==> config.mk <==
export PLATFORM = ihp-sg13g2
export DESIGN_NAME = mac_operand_feeder_flat
export DESIGN_NICKNAME = d
export VERILOG_FILES = /design/src/rtl/mac_feed_pkg.sv /design/src/rtl/mac_operand_feeder_if.sv /design/src/rtl/feeder_fifo.sv /design/src/rtl/mac_operand_feeder.sv /design/src/flat_wrapper.sv
export SDC_FILE = /design/constraint.sdc
export NUM_CORES = 1
export LEC_CHECK = 0
export BUFFER_PORTS_ARGS = -buffer_cell sg13g2_buf_4
export CAP_MARGIN = 20
export CORE_ASPECT_RATIO = 1.2
export CORE_MARGIN = 20
export CORE_UTILIZATION = 31
export CTS_CLUSTER_SIZE = 8
export DETAILED_ROUTE_END_ITERATION = 6
export GPL_TIMING_DRIVEN = 0
export PLACE_DENSITY = 0.47
export SLEW_MARGIN = 20
export SYNTH_ARGS = -nofsm -noshare
export SYNTH_HDL_FRONTEND = slang
export SYNTH_HIERARCHICAL = 1
export SYNTH_SLANG_ARGS = --single-unit
==> constraint.sdc <==
create_clock -name clk -period 1.95 [get_ports clk]
set_input_delay 0.39 -clock clk [delete_from_list [all_inputs] [get_ports clk]]
set_output_delay 0.39 -clock clk [all_outputs]
set_load 0.1 [all_outputs]
==> src/rtl/mac_feed_pkg.sv <==
// Shared types and constants for the MAC operand feeder.
package mac_feed_pkg;

    localparam int unsigned OP_W    = 8;
    localparam int unsigned STALL_W = 8;

    typedef enum logic [1:0] {
        IDLE,
        ISSUE,
        WAIT,
        DONE
    } feed_state_t;

    typedef struct packed {
        logic            last;
        logic [OP_W-1:0] b;
        logic [OP_W-1:0] a;
    } feed_entry_t;

endpackage

==> src/rtl/mac_operand_feeder_if.sv <==
// Upstream pair stream plus MAC issue/completion signals for the operand feeder.
interface mac_operand_feeder_if
    import mac_feed_pkg::*;
#(
    parameter int unsigned CNT_W = 4
);
    logic             in_valid;
    logic             in_ready;
    logic [OP_W-1:0]  in_a;
    logic [OP_W-1:0]  in_b;
    logic             in_last;
    logic             mac_finish;
    logic [OP_W-1:0]  op_a;
    logic [OP_W-1:0]  op_b;
    logic             mac_start;
    logic             busy;
    logic             vec_done;
    logic [CNT_W-1:0] pair_count;

    // Environment side: upstream producer and MAC controller.
    modport master (
        output in_valid, in_a, in_b, in_last, mac_finish,
        input  in_ready, op_a, op_b, mac_start, busy, vec_done, pair_count
    );

    // Feeder side.
    modport slave (
        input  in_valid, in_a, in_b, in_last, mac_finish,
        output in_ready, op_a, op_b, mac_start, busy, vec_done, pair_count
    );

endinterface

==> src/rtl/feeder_fifo.sv <==
// Pair FIFO for the operand feeder: DEPTH entries, pointers carry an extra wrap bit.
module feeder_fifo
    import mac_feed_pkg::*;
#(
    parameter int unsigned DEPTH = 4
) (
    input  logic        clk,
    input  logic        rst_n,
    input  logic        push,
    input  logic        pop,
    input  feed_entry_t wdata,
    output feed_entry_t rdata,
    output logic        full,
    output logic        empty
);

    localparam int unsigned AW = $clog2(DEPTH);

    logic [AW:0] wptr_q, wptr_d;
    logic [AW:0] rptr_q, rptr_d;
    feed_entry_t mem_q [DEPTH];
    feed_entry_t mem_d [DEPTH];
    logic        do_push;
    logic        do_pop;

    assign full    = (wptr_q[AW] != rptr_q[AW]) && (wptr_q[AW-1:0] == rptr_q[AW-1:0]);
    assign empty   = (wptr_q == rptr_q);
    assign do_push = push && !full;
    assign do_pop  = pop && !empty;
    assign rdata   = mem_q[rptr_q[AW-1:0]];

    always_comb begin
        mem_d  = mem_q;
        wptr_d = wptr_q;
        rptr_d = rptr_q;
        if (do_push) begin
            mem_d[wptr_q[AW-1:0]] = wdata;
            wptr_d                = wptr_q + 1'b1;
        end
        if (do_pop) begin
            rptr_d = rptr_q + 1'b1;
        end
    end

    always_ff @(posedge clk or negedge rst_n) begin
        if (!rst_n) begin
            wptr_q <= '0;
            rptr_q <= '0;
            for (int i = 0; i < DEPTH; i++) begin
                mem_q[i] <= '0;
            end
        end else begin
            wptr_q <= wptr_d;
            rptr_q <= rptr_d;
            mem_q  <= mem_d;
        end
    end

endmodule

==> src/rtl/mac_operand_feeder.sv <==
// Buffers operand pairs and issues them one at a time to the MAC, tracking vector ends.
// Optional sticky protocol error output enabled by defining MAC_FEED_ERR_EN.
module mac_operand_feeder
    import mac_feed_pkg::*;
#(
    parameter int unsigned DEPTH = 4,
    parameter int unsigned CNT_W = 4
) (
    input  logic                 clk,
    input  logic                 rst_n,
    mac_operand_feeder_if.slave  bus
`ifdef MAC_FEED_ERR_EN
    ,
    output logic                 err
`endif
);

    feed_state_t      state_q, state_d;
    logic [OP_W-1:0]  op_a_q, op_a_d;
    logic [OP_W-1:0]  op_b_q, op_b_d;
    logic             last_q, last_d;
    logic             mac_start_q, mac_start_d;
    logic             busy_q, busy_d;
    logic             vec_done_q, vec_done_d;
    logic [CNT_W-1:0] pair_count_q, pair_count_d;

    feed_entry_t      wr_entry;
    feed_entry_t      head;
    logic             fifo_full;
    logic             fifo_empty;
    logic             fifo_push;
    logic             fifo_pop;

    assign wr_entry  = '{last: bus.in_last, b: bus.in_b, a: bus.in_a};
    assign fifo_push = bus.in_valid && !fifo_full;
    assign fifo_pop  = (state_q == ISSUE);

    feeder_fifo #(
        .DEPTH (DEPTH)
    ) u_fifo (
        .clk   (clk),
        .rst_n (rst_n),
        .push  (fifo_push),
        .pop   (fifo_pop),
        .wdata (wr_entry),
        .rdata (head),
        .full  (fifo_full),
        .empty (fifo_empty)
    );

    // Operands are captured from the head on the edge entering ISSUE; the pop
    // itself retires the entry on the edge leaving ISSUE.
    always_comb begin
        state_d      = state_q;
        op_a_d       = op_a_q;
        op_b_d       = op_b_q;
        last_d       = last_q;
        mac_start_d  = 1'b0;
        vec_done_d   = 1'b0;
        pair_count_d = pair_count_q;

        unique case (state_q)
            IDLE: begin
                if (!fifo_empty) begin
                    state_d     = ISSUE;
                    op_a_d      = head.a;
                    op_b_d      = head.b;
                    last_d      = head.last;
                    mac_start_d = 1'b1;
                    if (pair_count_q != {CNT_W{1'b1}}) begin
                        pair_count_d = pair_count_q + 1'b1;
                    end
                end
            end
            ISSUE: begin
                state_d = WAIT;
            end
            WAIT: begin
                if (bus.mac_finish) begin
                    state_d    = last_q ? DONE : IDLE;
                    vec_done_d = last_q;
                end
            end
            DONE: begin
                state_d      = IDLE;
                pair_count_d = '0;
            end
            default: begin
                state_d = IDLE;
            end
        endcase

        busy_d = (state_d == ISSUE) || (state_d == WAIT);
    end

    always_ff @(posedge clk or negedge rst_n) begin
        if (!rst_n) begin
            state_q      <= IDLE;
            op_a_q       <= '0;
            op_b_q       <= '0;
            last_q       <= 1'b0;
            mac_start_q  <= 1'b0;
            busy_q       <= 1'b0;
            vec_done_q   <= 1'b0;
            pair_count_q <= '0;
        end else begin
            state_q      <= state_d;
            op_a_q       <= op_a_d;
            op_b_q       <= op_b_d;
            last_q       <= last_d;
            mac_start_q  <= mac_start_d;
            busy_q       <= busy_d;
            vec_done_q   <= vec_done_d;
            pair_count_q <= pair_count_d;
        end
    end

    assign bus.in_ready   = !fifo_full;
    assign bus.op_a       = op_a_q;
    assign bus.op_b       = op_b_q;
    assign bus.mac_start  = mac_start_q;
    assign bus.busy       = busy_q;
    assign bus.vec_done   = vec_done_q;
    assign bus.pair_count = pair_count_q;

`ifdef MAC_FEED_ERR_EN
    logic [STALL_W-1:0] stall_cnt_q, stall_cnt_d;
    logic               err_q, err_d;
    logic               stall;

    assign stall = bus.in_valid && fifo_full;

    // Error fires on the 256th consecutive stalled cycle.
    always_comb begin
        stall_cnt_d = '0;
        if (stall) begin
            stall_cnt_d = (stall_cnt_q == {STALL_W{1'b1}}) ? stall_cnt_q : stall_cnt_q + 1'b1;
        end
        err_d = err_q
              || (bus.mac_finish && (state_q != WAIT))
              || (stall && (stall_cnt_q == {STALL_W{1'b1}}));
    end

    always_ff @(posedge clk or negedge rst_n) begin
        if (!rst_n) begin
            stall_cnt_q <= '0;
            err_q       <= 1'b0;
        end else begin
            stall_cnt_q <= stall_cnt_d;
            err_q       <= err_d;
        end
    end

    assign err = err_q;
`endif

endmodule

==> src/flat_wrapper.sv <==
// flat-port wrapper written by rule: the top's interface ports become plain ports
module mac_operand_feeder_flat import mac_feed_pkg::*;
#(
    parameter int unsigned DEPTH = 4,
    parameter int unsigned CNT_W = 4
)
  (clk, rst_n, bus_in_valid, bus_in_a, bus_in_b, bus_in_last, bus_mac_finish, bus_in_ready, bus_op_a, bus_op_b, bus_mac_start, bus_busy, bus_vec_done, bus_pair_count);
  mac_operand_feeder_if #(.CNT_W(CNT_W)) bus_i ();
  input  logic clk;
  input  logic rst_n;
  input wire logic [$bits(bus_i.in_valid)-1:0] bus_in_valid;
  input wire logic [$bits(bus_i.in_a)-1:0] bus_in_a;
  input wire logic [$bits(bus_i.in_b)-1:0] bus_in_b;
  input wire logic [$bits(bus_i.in_last)-1:0] bus_in_last;
  input wire logic [$bits(bus_i.mac_finish)-1:0] bus_mac_finish;
  output wire logic [$bits(bus_i.in_ready)-1:0] bus_in_ready;
  output wire logic [$bits(bus_i.op_a)-1:0] bus_op_a;
  output wire logic [$bits(bus_i.op_b)-1:0] bus_op_b;
  output wire logic [$bits(bus_i.mac_start)-1:0] bus_mac_start;
  output wire logic [$bits(bus_i.busy)-1:0] bus_busy;
  output wire logic [$bits(bus_i.vec_done)-1:0] bus_vec_done;
  output wire logic [$bits(bus_i.pair_count)-1:0] bus_pair_count;
  assign bus_i.in_valid = bus_in_valid;
  assign bus_i.in_a = bus_in_a;
  assign bus_i.in_b = bus_in_b;
  assign bus_i.in_last = bus_in_last;
  assign bus_i.mac_finish = bus_mac_finish;
  assign bus_in_ready = bus_i.in_ready;
  assign bus_op_a = bus_i.op_a;
  assign bus_op_b = bus_i.op_b;
  assign bus_mac_start = bus_i.mac_start;
  assign bus_busy = bus_i.busy;
  assign bus_vec_done = bus_i.vec_done;
  assign bus_pair_count = bus_i.pair_count;
  mac_operand_feeder #(.DEPTH(DEPTH), .CNT_W(CNT_W)) u_core (.clk(clk), .rst_n(rst_n), .bus(bus_i));
endmodule
==> impl_metrics.csv, run 1 <==
group,metric,value,unit
run_status,status,"finished with violations",
run_status,violations,"max-fanout violations",
yosys,synthesis.area,7950,sq um
clock_tree,insertion_delay,0.29,ns
power_and_ir_drop,irDropWorstVdd,15.8,mV
global_route,grt_overflow,0,
min_path,hold_depth,2,
critical_path,crit_chain,"buf_8 -> xnor2_1 -> nand3_1 -> inv_1 -> nor2b_2 -> and4_1 -> buf_4 -> buf_2 -> buf_2 -> buf_2 -> mux2_1",
timing,drv_fanout,1,
critical_path,r2r-end,"u_core/u_fifo/mem_q[11]$_DFFE_PN0P_",
yosys,yosysWarnings,5,
global_route,antenna_found_initial,0,
power_and_ir_drop,p_per_area,1050,nW/um^2
timing,finalMaxSlewViolations,0,
finish,fin_util,38.8,%
routing,drtIter0Drc,136,
clock_tree,htree_num_levels,4,
critical_path,end_kind,"flip-flop",
power_and_ir_drop,p_sw,2.79,mW
timing,clock_skew,0.00269,ns
critical_path,worst-path-buf-inv,6,
timing,period_minus_slack,1.80,ns
power_and_ir_drop,p_clk_share,18.5,%
finish,mostFrequentLayoutCells,"100 x dfrbpq_1, 78 x mux2_1, 46 x buf_4",
routing,routed-via-count,2481,
yosys,ys_top_cells_by_area,"dfrbpq_1 62%, mux2_1 18%, mux4_1 8.1%",
timing,fin_crit_sh,92.2,%
placement,dp_hpwl,10.1,mm
clock_tree,cts_hold_buf,0,
critical_path,worstSetupStartpointType,"flip-flop",
die,core-area,24800,sq um
finish,layout_commonest_cell,"dfrbpq_1",
critical_path,crit_type,"flip-flop to flip-flop",
power_and_ir_drop,intPower,7.35,mW
critical_path,crit_path_frequent_cell,"buf_2",
timing,slew_headroom,81.4,%
die,nWellTaps,0,
min_path,hold_start,"bus_mac_finish",
global_route,track_usage,4.97,%
power_and_ir_drop,pwr-share-seq,45.7,%
yosys,synth.distinct_cells,28,
routing,routed_wl,14.1,mm
yosys,syn-num-nets,297,
placement,io_buffer_count,44,
critical_path,crit_fanout,8,
critical_path,cp_slowest_cell,"and4_1",
die,initial_core_util,32.0,%
min_path,min_to,"u_core/bus.vec_done$_DFF_PN0_",
finish,syn_to_final_growth,21.2,%
critical_path,rrSetupSlack,0.15,ns
routing,wl_per_cell,37.1,um
finish,fillCellCount,1455,
timing,rsz0062_at_grt,"false",
critical_path,max_stage_delay,0.20,ns
finish,antenna_cells,0,
flow_run,cap_violations,0,
die,ios,45,
routing,drc,0,
critical_path,r2r-start,"u_core/u_fifo/rptr_q[0]$_DFFE_PN0P_",
finish,fin_nets,390,
die,die_h,215,um
clock_tree,cts_sinks,100,
routing,first_pass_iters,4,
die,die_x,186,um
critical_path,crit_required,2.13,ns
clock_tree,clk_pin_slew,0.03,ns
yosys,synth_seq_area_share,61.6,%
die,fp.dieArea,40100,sq um
die,rows,45,
global_route,grt_max_degree,17,
critical_path,crit_start,"u_core/u_fifo/rptr_q[0]$_DFFE_PN0P_",
clock_tree,cts-buffers-inserted,17,
timing,fmax,556,MHz
power_and_ir_drop,switching_share,27.5,%
timing,worst_pin_slew,0.466,ns
power_and_ir_drop,combPwrFrac,35.9,%
critical_path,crit_family,"buffers and inverters",
yosys,synth-seq-cells,100,
yosys,syn_avg_cell_area,28.8,sq um
yosys,synth_top_area_share,61.6,%
yosys,synth_largest_area_cell,"dfrbpq_1",
min_path,worst_hold_path_type,"input pin to flip-flop",
placement,placed_cells,349,
global_route,grt_pass1_vias,2839,
power_and_ir_drop,fin_total_pwr,10.1,mW
finish,drive_above_1_share,23.0,%
routing,ant_nets,0,
clock_tree,cts_root_buf,"buf_8",
routing,avgViaCountPerCell,6.55,
yosys,syn_inst,276,
clock_tree,tritoncts,"done",
timing,setup_viol,0,
global_route,grt_pass1_wl,21.4,mm
power_and_ir_drop,leakagePower,1030,nW
critical_path,r2r_cells,11,
critical_path,worstPathArrival,1.97,ns
finish,instances_no_fill,379,
clock_tree,cts_buffer_depth,2,
placement,place_congestion,0.475,
timing,report.final.hold_viol_count,0,
## worst register-to-register path, delay by kind of cell, from the launching register on
family	cells	stage delay, ns
xor+xnor	1	0.10
flops	1	0.18
simple gates	3	0.41
mux	1	0.20
buf+inv	6	0.78
## Yosys cell counts, drive strengths merged
cell type / n
dfrbpq: 100
mux2: 85
mux4: 17
buf: 14
nand3: 9
inv: 8
xnor2: 8
o21ai: 7
nor2b: 6
nand2: 5
a21oi: 3
nand4: 3
and4: 2
or3: 2
xor2: 2
and3: 1
nand2b: 1
nand3b: 1
nor2: 1
or2: 1
## state kept, by name, summed over array words and instances (netlist names)
register / flops
u_core/bus.op_a: 8
u_core/bus.mac_start: 1
u_core/u_fifo/wptr_q: 3
u_core/bus.op_b: 8
u_core/last_q: 1
u_core/u_fifo/mem_q: 68
u_core/bus.pair_count: 4
u_core/bus.vec_done: 1
u_core/bus.busy: 1
u_core/state_q: 2
u_core/u_fifo/rptr_q: 3
## metrics by stage
step                      setup TNS [ns]  setup WS, ns  area [sq um]  hold slack [ns]
after global routing                   0       0.00230          9630            0.269
final                                  0         0.153          9630            0.287
after global placement                 0         0.205          8590            0.297
after floorplan                        0         0.548          7950            0.286
after CTS                              0        0.0542          9630            0.269
after detailed placement           -1.48        -0.185          8800            0.301
## routing by layer
layer	vias to the layer above	wire, um	GRT usage (%)	share of wire, %
Metal1	1311	-	-	-
Metal2	1153	7660	12.2	54
Metal3	17	6350	8.09	45
Metal4	0	69	0	0.49
Metal5	-	0	0	0
## worst max path at each step
stage	to	slack [ns]	depth (start not counted)
after global routing	u_core/u_fifo/mem_q[13]$_DFFE_PN0P_	0.002	11
after floorplan	u_core/u_fifo/mem_q[20]$_DFFE_PN0P_	0.55	9
after CTS	u_core/u_fifo/mem_q[8]$_DFFE_PN0P_	0.05	11
final	u_core/u_fifo/mem_q[11]$_DFFE_PN0P_	0.15	11
after detailed placement	u_core/u_fifo/mem_q[13]$_DFFE_PN0P_	-0.19	11
after global placement	u_core/u_fifo/mem_q[22]$_DFFE_PN0P_	0.21	9
## cell type report
| class | count | area (sq um) | area share, % |
|---|---|---|---|
| sequential | 100 | 4900 | 50.9 |
| multi-input combinational | 154 | 2760 | 28.7 |
| timing repair buffer | 74 | 864 | 8.97 |
| clock buffer | 17 | 749 | 7.78 |
| buffer | 14 | 249 | 2.58 |
| clock inverter | 12 | 65.3 | 0.678 |
| inverter | 8 | 45.4 | 0.471 |
## repair_timing
action	4_1_cts	5_1_grt
setup endpoints to repair	23	15
resized for setup	3	2
setup buffers	1	0
## cell families (layout without fill, tap and decap cells)
| kind of cell | Yosys count | after routing | share of synthesized area (%) |
|---|---|---|---|
| and+or+nand+nor | 32 | 32 | 3.93 |
| AOI/OAI and AO/OA | 10 | 10 | 1.21 |
| buffers and inverters | 22 | 125 | 3.70 |
| DFF | 100 | 100 | 61.6 |
| xor gates and xnor gates | 10 | 10 | 1.83 |
| muxes | 102 | 102 | 27.7 |
## power groups by stage
stage	Combinational (mW)	Clock (mW)	Sequential (mW)
after floorplan	2.11	0	5.29
after global placement	3.59	0	4.65
after detailed placement	3.68	0	4.66
after CTS	3.69	1.91	4.65
after global routing	3.88	1.98	4.73
final	3.64	1.87	4.63
Note: power is estimated with default switching activity, not from simulation.
==> run 2, diff against run 1 <==
--- a/config.mk
+++ b/config.mk
@@ -14,6 +14,7 @@
 export DETAILED_ROUTE_END_ITERATION = 6
 export GPL_TIMING_DRIVEN = 0
 export PLACE_DENSITY = 0.47
+export RECOVER_POWER = 50
 export SLEW_MARGIN = 20
 export SYNTH_ARGS = -nofsm -noshare
 export SYNTH_HDL_FRONTEND = slang
==> run 2 against run 1 <==
Effect of this change:
- the run still ends with max-fanout violations unresolved
- maximum frequency grew 0.41%
- first-iteration DRC count shrank 15%
- register-to-register slack is essentially flat
- clock power is essentially flat
- count of clock-buffer cells in the layout is the same
- largest cell class unchanged
- wire length is essentially flat
- cell area shrank 1.6%
- sequential power is essentially flat
- global-route usage is the same
- sequential cell count is the same
- cell count is the same
- utilization shrank 0.62 points
==> impl_metrics.csv, run 2 (synthesis gave the netlist of run 1 again) <==
group,metric,value,unit
critical_path,worst-path-buf-inv,6,
timing,setup_viol,0,
power_and_ir_drop,fin_total_pwr,9.99,mW
global_route,grt_pass1_wl,21.4,mm
timing,rsz0062_at_grt,"false",
clock_tree,insertion_delay,0.29,ns
routing,avgViaCountPerCell,6.53,
die,nWellTaps,0,
timing,fin_crit_sh,91.8,%
critical_path,worstSetupStartpointType,"flip-flop",
clock_tree,cts_root_buf,"buf_8",
critical_path,end_kind,"flip-flop",
routing,wl_per_cell,37.2,um
clock_tree,cts_buffer_depth,2,
routing,drc,0,
finish,layout_commonest_cell,"dfrbpq_1",
run_status,violations,"max-fanout violations",
die,initial_core_util,32.0,%
critical_path,crit_chain,"buf_8 -> xnor2_1 -> nand3_1 -> inv_1 -> nor2b_2 -> and4_1 -> buf_4 -> buf_2 -> buf_2 -> buf_2 -> mux2_1",
placement,pre_cts_ws,-0.185,ns
critical_path,worstPathArrival,1.97,ns
critical_path,cp_slowest_cell,"mux2_1",
global_route,grtUsagemetal4,0,%
finish,largest_register_ffs,68,
critical_path,crit_family,"buffers and inverters",
timing,whs,0.287,ns
critical_path,crit_type,"flip-flop to flip-flop",
power_and_ir_drop,intPower,7.21,mW
power_and_ir_drop,leakagePower,1040,nW
finish,syn_to_final_growth,19.2,%
global_route,grt_overflow,0,
routing,ant_nets,0,
timing,period_minus_slack,1.79,ns
critical_path,max_stage_delay,0.20,ns
power_and_ir_drop,combPwrFrac,35.0,%
placement,dp_hpwl,10.1,mm
power_and_ir_drop,switching_share,27.8,%
global_route,grt_busiest_layer,"Metal2",
power_and_ir_drop,p_clk_share,18.7,%
die,die_x,186,um
global_route,grt_use_metal2,12.2,%
finish,mostFrequentLayoutCells,"100 x dfrbpq_1, 78 x mux2_1, 50 x buf_1",
clock_tree,htree_num_levels,4,
clock_tree,cts_sinks,100,
routing,first_pass_iters,4,
critical_path,crit_required,2.13,ns
global_route,antenna_found_initial,0,
global_route,grt_max_degree,17,
global_route,track_usage,4.97,%
clock_tree,tritoncts,"done",
placement,place_congestion,0.475,
finish,top_register,"u_core/u_fifo/mem_q",
timing,fin_ws,0.160,ns
die,fp.dieArea,40100,sq um
power_and_ir_drop,p_sw,2.78,mW
timing,finalMaxSlewViolations,0,
finish,antenna_cells,0,
critical_path,crit_path_frequent_cell,"buf_2",
placement,place_area,8800,sq um
placement,io_buffer_count,44,
routing,routed-via-count,2475,
timing,drv_fanout,1,
finish,fin_area,9480,sq um
min_path,worst_hold_path_type,"input pin to flip-flop",
clock_tree,cts_hold_buf,0,
finish,drive_above_1_share,16.9,%
power_and_ir_drop,irDropWorstVdd,15.7,mV
power_and_ir_drop,pwr-share-seq,46.3,%
timing,report.final.hold_viol_count,0,
die,rows,45,
finish,fin_util,38.2,%
timing,clock_skew,0.00280,ns
global_route,grt_pass1_vias,2839,
timing,slew_headroom,81.4,%
die,die_h,215,um
timing,fmax,559,MHz
timing,worst_pin_slew,0.466,ns
critical_path,crit_fanout,8,
run_status,status,"finished with violations",
die,core-area,24800,sq um
power_and_ir_drop,p_per_area,1050,nW/um^2
clock_tree,clk_pin_slew,0.03,ns
flow_run,cap_violations,0,
clock_tree,cts-buffers-inserted,17,
finish,fin_nets,390,
routing,drtIter0Drc,115,
die,ios,45,
global_route,grtUsagemetal3,8.09,%
routing,routed_wl,14.1,mm
## run 2: cell count changes in the layout (fill, tap and decap cells not counted)
cell,before,now
buf_1,29,50
buf_4,46,24
dlygate4sd2_1,0,1
inv_1,19,20
inv_2,1,0
## run 2: through the flow
stage          instances  setup TNS (ns)
4_1_cts              379               0
6_report             379               0
3_5_place_dp         349           -1.48
3_3_place_gp         320               0
5_1_grt              379               0
2_1_floorplan        276               0
## run 2: power groups by stage
stage,combinational [mW],clock [mW],sequential (mW)
global route,3.74,1.98,4.72
CTS,3.69,1.91,4.65
finish,3.50,1.87,4.62
global placement,3.59,0,4.65
floorplan,2.11,0,5.29
detailed placement,3.68,0,4.66
## run 2: cell type report
type / instances / area (sq um)
Inverter: 8 / 43.5
Timing Repair Buffer: 74 / 711
Multi-Input combinational cell: 154 / 2760
Fill cell: 1463 / 15300
Buffer: 14 / 249
Clock inverter: 12 / 65.3
Sequential cell: 100 / 4900
Clock buffer: 17 / 749
## run 2: what timing repair did
action,CTS,global route
setup buffers,1,0
gates resized for setup,3,2
pin swaps,0,0
endpoints found under the setup margin,23,15
## run 2: worst reg2reg max path, stage by stage, from the launching register on
cell      delay [ns]
dfrbpq_1        0.18
buf_8           0.08
xnor2_1         0.10
nand3_1         0.10
inv_1           0.07
nor2b_2         0.11
and4_1          0.19
buf_4           0.11
buf_2           0.18
buf_2           0.15
buf_2           0.19
mux2_1          0.20
## run 2: routing by layer
metal | wire, um | vias to the layer above
Metal1 | - | 1308
Metal5 | 0 | -
Metal2 | 7670 | 1153
Metal4 | 55 | 0
Metal3 | 6360 | 14
## run 2: worst paths after layout
path                                                     start  cells after the start  slack, ns                                   end
max                        u_core/u_fifo/rptr_q[0]$_DFFE_PN0P_                     11       0.16   u_core/u_fifo/mem_q[11]$_DFFE_PN0P_
min                                             bus_mac_finish                      2       0.29         u_core/bus.vec_done$_DFF_PN0_
max reg2reg                u_core/u_fifo/rptr_q[0]$_DFFE_PN0P_                     11       0.16   u_core/u_fifo/mem_q[11]$_DFFE_PN0P_
min reg2reg                u_core/u_fifo/wptr_q[2]$_DFFE_PN0P_                      1       0.30   u_core/u_fifo/wptr_q[2]$_DFFE_PN0P_
max in group asynchronous                                rst_n                      5       0.62        u_core/bus.op_b[4]$_DFFE_PN0P_
min in group asynchronous                                rst_n                      3       0.76  u_core/bus.pair_count[3]$_DFFE_PN0P_
==> run 3, diff against run 2 <==
--- a/config.mk
+++ b/config.mk
@@ -5,15 +5,15 @@
 export SDC_FILE = /design/constraint.sdc
 export NUM_CORES = 1
 export LEC_CHECK = 0
-export BUFFER_PORTS_ARGS = -buffer_cell sg13g2_buf_4
 export CAP_MARGIN = 20
 export CORE_ASPECT_RATIO = 1.2
 export CORE_MARGIN = 20
 export CORE_UTILIZATION = 31
 export CTS_CLUSTER_SIZE = 8
 export DETAILED_ROUTE_END_ITERATION = 6
+export DONT_BUFFER_PORTS = 1
 export GPL_TIMING_DRIVEN = 0
-export PLACE_DENSITY = 0.47
+export PLACE_DENSITY = 0.45
 export RECOVER_POWER = 50
 export SLEW_MARGIN = 20
 export SYNTH_ARGS = -nofsm -noshare
==> run 3 against run 2 <==
Effect of this change:
- the flow still finishes with violations (max-fanout violations)
- die area unchanged
- largest cell class unchanged
- critical path depth is 2 lower
- highest routed layer unchanged
- global-route usage fell by 0.29 points
- clock skew increased by 0.00052 ns
==> impl_metrics.csv, run 3 (synthesis gave the netlist of run 1 again) <==
group,metric,value,unit
critical_path,crit_fanout,8,
global_route,grt_pass1_wl,19.7,mm
timing,report.final.hold_viol_count,0,
timing,tns,0,ns
global_route,grt_max_degree,101,
placement,io_buffer_count,0,
clock_tree,cts_sinks,100,
finish,mostFrequentLayoutCells,"100 x dfrbpq_1, 78 x mux2_1, 20 x inv_1",
finish,syn_to_final_growth,11.4,%
routing,routed-via-count,2257,
finish,fin_util,35.7,%
run_status,violations,"max-fanout violations",
critical_path,worstSetupStartpointType,"flip-flop",
finish,layout_commonest_cell,"dfrbpq_1",
die,die_h,215,um
global_route,track_usage,4.68,%
routing,drc,0,
routing,drtIter0Drc,95,
finish,drive_above_1_share,12.9,%
timing,fmax,571,MHz
die,ios,45,
timing,fin_ws,0.198,ns
power_and_ir_drop,leakagePower,1070,nW
clock_tree,tritoncts,"done",
timing,slew_headroom,78.8,%
die,core-area,24800,sq um
clock_tree,cts_hold_buf,0,
timing,worst_pin_slew,0.532,ns
placement,place_area,8030,sq um
placement,dp_hpwl,8.92,mm
critical_path,end_kind,"flip-flop",
power_and_ir_drop,irDropWorstVdd,4.42,mV
clock_tree,cts-buffers-inserted,17,
finish,antenna_cells,0,
die,fp.dieArea,40100,sq um
critical_path,worstPathArrival,1.92,ns
die,initial_core_util,32.0,%
critical_path,crit_type,"flip-flop to flip-flop",
clock_tree,htree_num_levels,4,
placement,place_congestion,0.472,
clock_tree,cts_root_buf,"buf_8",
critical_path,r2r-end,"u_core/bus.op_a[4]$_DFFE_PN0P_",
min_path,worst_hold_path_type,"input pin to async pin",
timing,setup_viol,0,
timing,fin_crit_sh,89.8,%
clock_tree,cts_buffer_depth,2,
routing,first_pass_iters,4,
critical_path,rrSetupSlack,0.20,ns
routing,routed_wl,13.3,mm
global_route,antenna_found_initial,0,
clock_tree,clk_pin_slew,0.03,ns
routing,wl_per_cell,41.8,um
global_route,grt_pass1_vias,2487,
timing,whs,0.205,ns
global_route,grt_overflow,0,
die,nWellTaps,0,
timing,clock_skew,0.00332,ns
timing,finalMaxSlewViolations,0,
power_and_ir_drop,fin_total_pwr,9.77,mW
die,die_x,186,um
finish,largest_register_ffs,68,
flow_run,cap_violations,0,
clock_tree,insertion_delay,0.30,ns
timing,rsz0062_at_grt,"false",
routing,ant_nets,0,
finish,fin_nets,328,
timing,drv_fanout,1,
finish,top_register,"u_core/u_fifo/mem_q",
placement,pre_cts_ws,-0.178,ns
run_status,status,"finished with violations",
power_and_ir_drop,p_per_area,1100,nW/um^2
routing,avgViaCountPerCell,7.12,
finish,fin_area,8860,sq um
critical_path,crit_required,2.12,ns
die,rows,45,
finish,fillCellCount,1488,
timing,period_minus_slack,1.75,ns
critical_path,r2r_cells,9,
placement,placed_cells,287,
critical_path,r2r-start,"u_core/u_fifo/wptr_q[1]$_DFFE_PN0P_",
finish,instances_no_fill,317,
## run 3: cell count changes in the layout (fill, tap and decap cells not counted), sizes merged
cell / change
buf: -61
dlygate4sd2: -1
## run 3: worst max-delay path by stage
stage / start / end / slack, ns / depth (start not counted)
floorplan: u_core/u_fifo/rptr_q[0]$_DFFE_PN0P_ / u_core/u_fifo/mem_q[20]$_DFFE_PN0P_ / 0.55 / 9
global placement: u_core/u_fifo/rptr_q[0]$_DFFE_PN0P_ / u_core/u_fifo/mem_q[25]$_DFFE_PN0P_ / 0.16 / 9
detailed placement: u_core/u_fifo/rptr_q[0]$_DFFE_PN0P_ / u_core/u_fifo/mem_q[11]$_DFFE_PN0P_ / -0.18 / 11
CTS: u_core/u_fifo/wptr_q[1]$_DFFE_PN0P_ / u_core/u_fifo/mem_q[14]$_DFFE_PN0P_ / 0.07 / 10
global route: u_core/u_fifo/wptr_q[2]$_DFFE_PN0P_ / u_core/u_fifo/mem_q[59]$_DFFE_PN0P_ / 0.04 / 9
finish: u_core/u_fifo/wptr_q[1]$_DFFE_PN0P_ / u_core/bus.op_a[4]$_DFFE_PN0P_ / 0.20 / 9
## run 3: metal layers
metal | wire length (um) | global-route usage [%] | share of wire, % | vias up
Metal3 | 5910 | 7.41 | 45 | 18
Metal2 | 7280 | 11.8 | 55 | 1056
Metal5 | 0 | 0 | 0 | -
Metal1 | - | - | - | 1183
Metal4 | 78 | 0 | 0.59 | 0
## run 3: where the power goes
group	total [mW]	internal [mW]	switching [mW]
logic	2.49	1.61	0.889
registers	5.41	4.25	1.16
clock network	1.87	1.25	0.624
## run 3: critical path, cell delays in order, from the launching register on
cell,delay [ns]
dfrbpq_1,0.24
xnor2_1,0.13
nand3_1,0.21
inv_1,0.06
or3_2,0.10
buf_8,0.08
buf_1,0.27
buf_16,0.16
buf_2,0.18
mux2_1,0.20
## run 3: cell type report
cell class	instances	area (sq um)	share of cell area, %
flip-flops and latches	100	4900	55.3
inverters	8	43.5	0.492
plain buffers	14	249	2.81
clock inverters	12	65.3	0.737
multi-input cells	154	2760	31.2
clock buffers	17	749	8.46
repair buffers	12	92.5	1.04
## run 3: timing repair
action                     CTS  global route
setup buffers                1             0
setup endpoints to repair   19             7
gates resized for setup      3             1
